--- src/rtl/machine_timer.sv ---
// RISC-V machine timer: mtime/mtimecmp with prescaler, on the data-memory port.
// Produces a level machine timer interrupt when mtime >= mtimecmp.
module machine_timer #(
    parameter int unsigned PRESCALE_W = 16,
    parameter logic [63:0] MTIME_RST  = 64'h0
) (
    input  logic        clk_i,
    input  logic        rstn_i,
    input  logic        sel_i,
    input  logic [31:0] addr_i,
    input  logic        read_i,
    output logic [31:0] rdata_o,
    input  logic [3:0]  wsel_byte_i,
    input  logic [31:0] wdata_i,
    output logic        timer_irq_o
);

    localparam int unsigned DW = 32;
    localparam int unsigned TW = 64;
    localparam int unsigned AW = 3;

    localparam logic [AW-1:0] OFF_MTIME_LO = AW'(0);
    localparam logic [AW-1:0] OFF_MTIME_HI = AW'(1);
    localparam logic [AW-1:0] OFF_CMP_LO   = AW'(2);
    localparam logic [AW-1:0] OFF_CMP_HI   = AW'(3);
    localparam logic [AW-1:0] OFF_CTRL     = AW'(4);
    localparam logic [AW-1:0] OFF_PRESCALE = AW'(5);

    logic [TW-1:0]         mtime_q,    mtime_d;
    logic [TW-1:0]         mtimecmp_q, mtimecmp_d;
    logic                  en_q,       en_d;
    logic [PRESCALE_W-1:0] prescale_q, prescale_d;
    logic [PRESCALE_W-1:0] pc_q,       pc_d;
    logic [DW-1:0]         rdata_q,    rdata_d;
    logic                  irq_q;

    logic          wr, rd, tick;
    logic [AW-1:0] idx;
    logic          wr_mlo, wr_mhi, wr_clo, wr_chi, wr_ctrl, wr_pre;
    logic          unused_addr;

    // Replace only the byte lanes selected by be.
    function automatic logic [DW-1:0] merge_bytes(input logic [DW-1:0] old,
                                                   input logic [DW-1:0] wd,
                                                   input logic [3:0]    be);
        logic [DW-1:0] r;
        r = old;
        for (int i = 0; i < 4; i++) begin
            if (be[i]) r[8*i +: 8] = wd[8*i +: 8];
        end
        return r;
    endfunction

    assign unused_addr = ^{addr_i[31:5], addr_i[1:0]};

    // Access decode and prescaler tick.
    always_comb begin
        idx     = addr_i[4:2];
        wr      = sel_i && (wsel_byte_i != 4'b0000);
        rd      = sel_i && read_i;
        wr_mlo  = wr && (idx == OFF_MTIME_LO);
        wr_mhi  = wr && (idx == OFF_MTIME_HI);
        wr_clo  = wr && (idx == OFF_CMP_LO);
        wr_chi  = wr && (idx == OFF_CMP_HI);
        wr_ctrl = wr && (idx == OFF_CTRL);
        wr_pre  = wr && (idx == OFF_PRESCALE);
        tick    = en_q && (pc_q == prescale_q);
    end

    // Next-state: a software write to either mtime word suppresses that cycle's increment.
    always_comb begin
        mtime_d    = mtime_q;
        mtimecmp_d = mtimecmp_q;
        en_d       = en_q;
        prescale_d = prescale_q;
        pc_d       = pc_q;
        rdata_d    = rdata_q;

        if (wr_mlo || wr_mhi) begin
            if (wr_mlo) mtime_d[31:0]  = merge_bytes(mtime_q[31:0],  wdata_i, wsel_byte_i);
            if (wr_mhi) mtime_d[63:32] = merge_bytes(mtime_q[63:32], wdata_i, wsel_byte_i);
        end else if (tick) begin
            mtime_d = mtime_q + TW'(1);
        end

        if (wr_clo) mtimecmp_d[31:0]  = merge_bytes(mtimecmp_q[31:0],  wdata_i, wsel_byte_i);
        if (wr_chi) mtimecmp_d[63:32] = merge_bytes(mtimecmp_q[63:32], wdata_i, wsel_byte_i);

        if (wr_ctrl && wsel_byte_i[0]) en_d = wdata_i[0];
        if (wr_pre) begin
            prescale_d = PRESCALE_W'(merge_bytes(DW'(prescale_q), wdata_i, wsel_byte_i));
        end

        if (wr_ctrl || wr_pre || tick) begin
            pc_d = '0;
        end else if (en_q) begin
            pc_d = pc_q + PRESCALE_W'(1);
        end

        if (rd) begin
            unique case (idx)
                OFF_MTIME_LO: rdata_d = mtime_q[31:0];
                OFF_MTIME_HI: rdata_d = mtime_q[63:32];
                OFF_CMP_LO:   rdata_d = mtimecmp_q[31:0];
                OFF_CMP_HI:   rdata_d = mtimecmp_q[63:32];
                OFF_CTRL:     rdata_d = DW'(en_q);
                OFF_PRESCALE: rdata_d = DW'(prescale_q);
                default:      rdata_d = '0;
            endcase
        end
    end

    always_ff @(posedge clk_i) begin
        if (!rstn_i) begin
            mtime_q    <= MTIME_RST;
            mtimecmp_q <= '1;
            en_q       <= 1'b0;
            prescale_q <= '0;
            pc_q       <= '0;
            rdata_q    <= '0;
            irq_q      <= 1'b0;
        end else begin
            mtime_q    <= mtime_d;
            mtimecmp_q <= mtimecmp_d;
            en_q       <= en_d;
            prescale_q <= prescale_d;
            pc_q       <= pc_d;
            rdata_q    <= rdata_d;
            irq_q      <= (mtime_q >= mtimecmp_q);
        end
    end

    assign rdata_o     = rdata_q;
    assign timer_irq_o = irq_q;

endmodule

--- config.mk ---
export PLATFORM = asap7
export DESIGN_NAME = machine_timer
export DESIGN_NICKNAME = d
export VERILOG_FILES = /design/src/rtl/machine_timer.sv
export SDC_FILE = /design/constraint.sdc
export NUM_CORES = 1
export LEC_CHECK = 0
export BUFFER_PORTS_ARGS = -buffer_cell BUFx4_ASAP7_75t_R
export CAP_MARGIN = 20
export CORE_MARGIN = 1
export CORE_UTILIZATION = 50
export CORNER = WC
export DETAILED_ROUTE_END_ITERATION = 16
export PLACE_DENSITY = 0.75
export SLEW_MARGIN = 20
export SYNTH_ARGS = -nofsm -noshare
export SYNTH_HDL_FRONTEND = slang
export SYNTH_SLANG_ARGS = --single-unit
--- constraint.sdc ---
# times in ps, capacitances in fF
create_clock -name clk_i -period 570 [get_ports clk_i]
set_input_delay 114 -clock clk_i [delete_from_list [all_inputs] [get_ports clk_i]]
set_output_delay 114 -clock clk_i [all_outputs]
set_load 1 [all_outputs]
==> qor.txt, run 1 <==
first-pass GRT wire length = 7210 µm
RSZ-0062 raised after global routing = yes
failing checks = setup timing
PD cells = 3460 nW/µm²
Core ar. = 380 µm²
CTS Buffer Depth = 2
Fin. Hold Viols = 0
layout cell share with drive strength beyond 1 = 0.376
design area = 207 µm²
clk sinks = 194
Tot GR Track Use = 0.123
area leader, netlist = DFFHQNx1
synthesized cell area = 193 µm²
Tot Pwr = 0.716 mW
Avg WL per Cell = 2.64 µm
final setup fails = 7
fin crit period = 581 ps
drt total wl = 4780 µm
Fillers = 2041
placed cell areas = 201 µm²
LEAKAGE = 2860 nW
worst hold path type = input port to flip-flop
largest cells by area after synthesis = DFFHQNx1 (29%), BUFx2 (7.7%), NAND2x1 (6.9%), AO21x1 (6.1%), OA211x2 (5.9%)
Setup crit end kind = flip-flop
largest net degree at the start of global routing = 56
synth cell count leaders = BUFx2 (204), DFFHQNx1 (194), NAND2x1 (152)
post-synthesis sequential area ratio = 0.294
# Max-Cap Violations = 0
Area Growth Syn to Fin = 7.56%
CP Launch Type = flip-flop
most frequent cell after synthesis = BUFx2
Initial Utilization = 0.507
vias = 15200
Port Buf Inserts = 75
Fin Clk Skew = 12.6 ps
Vias/cell = 8.41
Skew-Pair Late Insertion Delay = 136 ps
maximum VDD drop = 1.90 mV
Clk pin slew, worst setup/hold paths = 28 ps
area share of the leading cell type in the synthesized netlist = 0.294
synth warn = 1
H-tree depth = 4
total CTS buffers = 17
Final HPWL DP = 3630 µm
crit-path max FO = 6
Antenna Cells = 0
num ports = 105
die height = 21.6 µm
post-route ant nets = 0
Hold Buf Count CTS = 0
# rows = 72
Final Max Slew Viols = 0
Worst Path Arrival = 702 ps
status = complete, but fails checks
Cells after Synth = 1620
Sequential Area = 56.6 µm²
Synth Register Bits = 194
synth unique cells = 42
Worst Max-Slew Pin Slew = 228 ps
CP Class = flip-flop to flip-flop
Die Wd = 21.6 µm
vias in the first global route = 13700
top_reg_cell synth = DFFHQNx1
DRC = 0
Multi-input gate area = 114 µm²
DIE AREA = 468 µm²
Final nets = 1728
Syn Nets = 1692
Syn Area/Cell = 0.119 µm²
RD Place Congestion = 0.624
CTS tree = done
grt ovf = 0
First DRT Iteration DRCs = 353
Worst slew margin = 0.287
Max Freq = 1720 MHz
fin crit share = 1.02
asr flop ratio synth = 0
Data required, critical path = 691 ps
reg2reg setup slack = -11 ps
drt pass-1 iters = 4
final worst-path setup slack = -10.7 ps
Root Driver = BUFx4
total negative slack = -36.3 ps
## power breakdown
| group | internal, mW | switching [mW] |
|---|---|---|
| combinational | 0.0481 | 0.0526 |
| clock | 0.161 | 0.117 |
| sequential | 0.328 | 0.00685 |
| total | 0.537 | 0.176 |
## repair_timing
item | CTS | global route
gates resized for setup | 3 | 5
pin swaps | 2 | 14
setup endpoints to repair | 5 | 24
setup buffers | 0 | 6
## cells by family after synthesis
logic type	count (synthesis)	share of synthesized area
compound gates	477	0.294
xor+xnor	42	0.0350
fa+ha+maj	8	0.00545
buf+inv	359	0.117
flops	194	0.294
simple gates	540	0.255
## layer usage
metal  track usage  vias up  wire (µm)
M6               0        0          3
M7               0        -          0
M3           0.261     1072       2440
M2           0.272     8308       1640
M1               -     5742          -
M5          0.0274        5        126
M4          0.0329      113        565
## registers in the layout (all words and copies together) (netlist names)
| name | flops |
|---|---|
| rdata_o | 32 |
| prescale_q | 16 |
| pc_q | 16 |
| timer_irq_o | 1 |
| en_q | 1 |
| mtime_q | 64 |
| mtimecmp_q | 64 |
## critical path, cell delays in order (launching register included)
cell and delay [ps]:
DFFHQNx1 83, OR5x1 85, OR4x1 76, OR4x1 83, OR4x2 94, OA21x2 47, OR3x1 44, OA211x2 52
## final cells by class
| cell class | count | area share |
|---|---|---|
| Multi-Input combinational cell | 1067 | 0.548 |
| Sequential cell | 194 | 0.273 |
| Timing Repair Buffer | 233 | 0.0998 |
| Inverter | 143 | 0.0303 |
| Clock buffer | 27 | 0.0267 |
| Tap cell | 144 | 0.0203 |
| Clock inverter | 4 | 0.00155 |
## placed cells by master (no fill, tap or decap), drive strengths merged, types with 28 or more instances in the layout
| master | netlist | layout |
|---|---|---|
| OAI22 | 36 | 36 |
| OAI21 | 29 | 29 |
| DFFHQN | 194 | 194 |
| XNOR2 | 28 | 28 |
| AND2 | 62 | 62 |
| INV | 143 | 147 |
| AO21 | 135 | 135 |
| OR4 | 42 | 42 |
| OA211 | 98 | 98 |
| OA21 | 39 | 39 |
| OR2 | 53 | 53 |
| BUF | 216 | 260 |
| NOR2 | 35 | 35 |
| AND3 | 30 | 30 |
| NAND2 | 152 | 152 |
| OR3 | 131 | 131 |
## worst paths after layout
check / from / to / cells past startpoint
worst max-delay path: mtime_q[12]$_SDFFE_PN0P_ / mtime_q[61]$_SDFFE_PN0P_ / 7
worst min-delay path: wdata_i[8] / prescale_q[8]$_SDFFE_PN0P_ / 2
worst max register to register: mtime_q[12]$_SDFFE_PN0P_ / mtime_q[61]$_SDFFE_PN0P_ / 7
worst min register to register: mtimecmp_q[18]$_SDFFE_PN1P_ / mtimecmp_q[18]$_SDFFE_PN1P_ / 2
## per-stage QoR
step | worst slack, ps | hold WS [ps] | cells | utilization
final | -10.7 | 43.4 | 1812 | 0.545
after global routing | -15.3 | 34.4 | 1812 | 0.545
after CTS | -0.0818 | 35.3 | 1806 | 0.544
after detailed placement | -27.6 | 103 | 1775 | 0.528
after global placement | -20.6 | 104 | 1775 | 0.528
after floorplan | -44.3 | 94.9 | 1620 | -
(Power assumes the default switching activity.)
==> inputs of run 2 (changes only) <==
SETUP_SLACK_MARGIN = 10.0   (was default)
==> qor.txt, run 2 (synthesis gave the netlist of run 1 again) <==
RD Place Congestion = 0.614
drt total wl = 4770 µm
CTS tree = done
RSZ-0062 raised after global routing = yes
Antenna Cells = 0
worst r2r path cells = 7
Vias/cell = 8.49
final core utilization = 0.545
Data required, critical path = 693 ps
die height = 21.6 µm
first-pass GRT wire length = 7170 µm
Fillers = 1963
Root Driver = BUFx4
Sequential Area = 56.6 µm²
vias in the first global route = 13600
Avg WL per Cell = 2.64 µm
fin crit share = 1.01
Area Growth Syn to Fin = 7.51%
Final Max Slew Viols = 0
Final nets = 1723
hold endpoint = mtime_q[6]$_SDFFE_PN0P_
CP Class = flip-flop to flip-flop
Port Buf Inserts = 75
CTS Buffer Depth = 2
worst hold path type = input port to flip-flop
largest net degree at the start of global routing = 50
PD cells = 3490 nW/µm²
final worst-path setup slack = -4.68 ps
design area = 207 µm²
clk sinks = 194
Setup crit end kind = flip-flop
Tot Pwr = 0.723 mW
vias = 15300
reg2reg setup slack = -5 ps
Tot GR Track Use = 0.122
Die Wd = 21.6 µm
placed cell areas = 199 µm²
maximum VDD drop = 1.87 mV
Worst Max-Slew Pin Slew = 222 ps
Worst slew margin = 0.305
Clk pin slew, worst setup/hold paths = 29 ps
Skew-Pair Late Insertion Delay = 134 ps
status = complete, but fails checks
num ports = 105
# rows = 72
H-tree depth = 4
failing checks = setup timing
Worst R2R End = mtime_q[61]$_SDFFE_PN0P_
Final HPWL DP = 3580 µm
final setup fails = 2
Multi-input gate area = 114 µm²
WHS = 40.9 ps
DIE AREA = 468 µm²
Fin Clk Skew = 9.62 ps
DRC = 0
most common cell after layout, fill and taps aside = DFFHQNx1
Fin. Hold Viols = 0
pre-CTS WS = -18.0 ps
Initial Utilization = 0.507
LEAKAGE = 2850 nW
crit-path max FO = 6
Core ar. = 380 µm²
Cells on Worst Hold Path = 3
Worst Path Arrival = 698 ps
most frequent cells in the layout = DFFHQNx1 (194), NAND2x1 (151), INVx1 (142), AO21x1 (135), OR3x1 (127)
grt ovf = 0
fin crit period = 575 ps
CP Launch Type = flip-flop
drt pass-1 iters = 6
post-route ant nets = 0
# Max-Cap Violations = 0
total CTS buffers = 17
layout cell share with drive strength beyond 1 = 0.377
Hold Path Origin = wdata_i[6]
First DRT Iteration DRCs = 439
Worst R2R Start = mtime_q[10]$_SDFFE_PN0P_
Max Freq = 1740 MHz
## run 2: layout make-up
| class | count | area share |
|---|---|---|
| Multi-Input combinational cell | 1068 | 0.551 |
| Sequential cell | 194 | 0.273 |
| Timing Repair Buffer | 227 | 0.0962 |
| Inverter | 143 | 0.0304 |
| Clock buffer | 23 | 0.0247 |
| Tap cell | 144 | 0.0203 |
| Clock inverter | 9 | 0.00458 |
## run 2: repair_timing
| action | CTS | global route |
|---|---|---|
| setup buffers | 3 | 12 |
| pin swaps | 3 | 30 |
| gates resized for setup | 4 | 15 |
| gates cloned | 0 | 1 |
| hold buffers | 0 | 0 |
| setup endpoints to repair | 17 | 35 |
## run 2: worst max-delay path, stage by stage, from the launching register on
cell and delay [ps]:
DFFHQNx1 85, OR5x1 81, OR4x1 81, OR4x1 81, OR4x2 89, OA21x2 47, OR3x1 43, OA211x2 54
## run 2: how the worst max path moves through the flow
stage                                  start                        to  slack [ps]  cells past startpoint
floorplan           mtime_q[12]$_SDFFE_PN0P_  mtime_q[61]$_SDFFE_PN0P_         -44                     10
global placement              wsel_byte_i[1]  mtime_q[16]$_SDFFE_PN0P_         -15                      9
detailed placement            wsel_byte_i[1]  mtime_q[18]$_SDFFE_PN0P_         -18                      9
CTS                 mtime_q[10]$_SDFFE_PN0P_  mtime_q[58]$_SDFFE_PN0P_           2                      9
global route        mtime_q[12]$_SDFFE_PN0P_  mtime_q[63]$_SDFFE_PN0P_          -8                      7
finish              mtime_q[10]$_SDFFE_PN0P_  mtime_q[61]$_SDFFE_PN0P_          -5                      7
## run 2: metrics by stage
step | std cells | TNS (ps)
floorplan | 1620 | -280
global placement | 1760 | -69.7
detailed placement | 1760 | -99.9
CTS | 1795 | 0
global route | 1808 | -18.6
finish | 1808 | -7.69
## run 2: per-layer routing
| metal | GRT usage | routed length (µm) | vias to the layer above |
|---|---|---|---|
| M7 | 0 | 0 | - |
| M2 | 0.279 | 1640 | 8308 |
| M5 | 0.0240 | 116 | 0 |
| M4 | 0.0268 | 579 | 117 |
| M1 | - | - | 5735 |
| M3 | 0.258 | 2430 | 1184 |
| M6 | 0 | 0 | 0 |
## run 2: power by group
part | switching (mW) | leakage, nW | internal (mW)
combinational | 0.0529 | 2180 | 0.0479
sequential | 0.00691 | 550 | 0.328
clock | 0.127 | 124 | 0.157
total | 0.187 | 2850 | 0.533
==> inputs of run 3 (changes only) <==
PLACE_DENSITY = 0.72   (was 0.75)
clock period = 530 ps   (was 570 ps; I/O delays follow)
==> qor.txt, run 3 (synthesis gave the netlist of run 1 again) <==
WHS = 35.5 ps
CP Class = flip-flop to flip-flop
RD Place Congestion = 0.606
Die Wd = 21.6 µm
most frequent cells in the layout = DFFHQNx1 (194), BUFx2 (164), NAND2x1 (150), INVx1 (142), AO21x1 (135)
Worst slew margin = 0.395
layout cell share with drive strength beyond 1 = 0.409
die height = 21.6 µm
Sequential Area = 56.6 µm²
Skew-Pair Late Insertion Delay = 136 ps
DRC = 0
Tot GR Track Use = 0.126
Final Max Slew Viols = 0
total CTS buffers = 17
Port Buf Inserts = 75
drt pass-1 iters = 5
Max Freq = 1730 MHz
drt total wl = 4940 µm
LEAKAGE = 3050 nW
most common cell after layout, fill and taps aside = DFFHQNx1
Setup crit end kind = flip-flop
Antenna Cells = 0
RSZ-0062 raised after global routing = yes
H-tree depth = 4
worst r2r path cells = 8
First DRT Iteration DRCs = 403
num ports = 105
Fin Clk Skew = 11.1 ps
Fin. Hold Viols = 0
CTS Buffer Depth = 2
Final nets = 1801
Avg WL per Cell = 2.62 µm
failing checks = setup timing
first-pass GRT wire length = 7380 µm
vias in the first global route = 13800
Placed Cells = 1823
grt ovf = 0
final worst-path setup slack = -49.5 ps
total negative slack = -1491 ps
final core utilization = 0.565
crit-path max FO = 5
Data required, critical path = 654 ps
fin crit period = 579 ps
Area Growth Syn to Fin = 11.5%
Worst Max-Slew Pin Slew = 193 ps
final setup fails = 58
maximum VDD drop = 2.30 mV
Initial Utilization = 0.507
largest net degree at the start of global routing = 60
Core ar. = 380 µm²
Multi-input gate area = 115 µm²
DIE AREA = 468 µm²
PD cells = 3680 nW/µm²
# rows = 72
clk sinks = 194
vias = 15700
Fillers = 1951
post-route ant nets = 0
# Max-Cap Violations = 0
worst hold path type = input port to flip-flop
Vias/cell = 8.31
Root Driver = BUFx4
Worst Path Arrival = 704 ps
Clk pin slew, worst setup/hold paths = 28 ps
fin crit share = 1.09
CTS tree = done
status = complete, but fails checks
Cells on Worst Hold Path = 2
Final HPWL DP = 3670 µm
final cell count without fillers = 1884
CP Launch Type = flip-flop
==> run 3: changes by cell type in the layout (fill, tap and decap cells not counted), sizes merged <==
cell / change
BUF: +81
INV: -6
OR3: +1
==> run 3: worst paths after layout <==
kind	from	end	slack, ps
worst max register to register	mtime_q[12]$_SDFFE_PN0P_	mtime_q[57]$_SDFFE_PN0P_	-49
worst max-delay path	mtime_q[12]$_SDFFE_PN0P_	mtime_q[57]$_SDFFE_PN0P_	-49
worst min-delay path	wdata_i[8]	prescale_q[8]$_SDFFE_PN0P_	36
worst min register to register	mtimecmp_q[18]$_SDFFE_PN1P_	mtimecmp_q[18]$_SDFFE_PN1P_	107
==> run 3: critical path, stage by stage, from the launching register on <==
cell and delay (ps):
DFFHQNx1 83, OR5x1 84, OR4x1 81, OR4x1 74, BUFx3 38, OR3x2 70
OA21x2 43, AO221x1 41, OA211x2 53
==> run 3: cell type report <==
type	count	area share
Multi-Input combinational cell	1069	0.534
Sequential cell	194	0.264
Timing Repair Buffer	304	0.125
Inverter	143	0.0293
Clock buffer	27	0.0275
Tap cell	144	0.0196
Clock inverter	3	0.00115
==> run 3: per-layer routing <==
layer  wire (µm)  track usage  up-vias
M2          1710        0.287     8512
M5           133       0.0274        0
M1             -            -     5890
M3          2490        0.264     1139
M6             0            0        0
M4           608       0.0316      117
M7             0            0        -
==> run 3: repair_timing <==
| item | in CTS | in global routing |
|---|---|---|
| pin swaps | 36 | 30 |
| cloned | 2 | 2 |
| hold buffers | 0 | 0 |
| endpoints found under the setup margin | 65 | 68 |
| resized for setup | 20 | 9 |
| setup buffers | 14 | 13 |
==> run 3: where the power goes <==
group	internal, mW	switching [mW]
combinational	0.0548	0.0586
clock	0.186	0.128
sequential	0.352	0.00696
==> run 3: through the flow <==
step | setup WS [ps] | instance area (µm²) | total power [mW]
3_3_place_gp | -35.8 | 205 | 0.483
2_1_floorplan | -84.3 | 194 | 0.457
5_1_grt | -52.4 | 215 | 0.807
6_report | -49.5 | 215 | 0.790
3_5_place_dp | -38.6 | 205 | 0.484
4_1_cts | -34.8 | 213 | 0.788
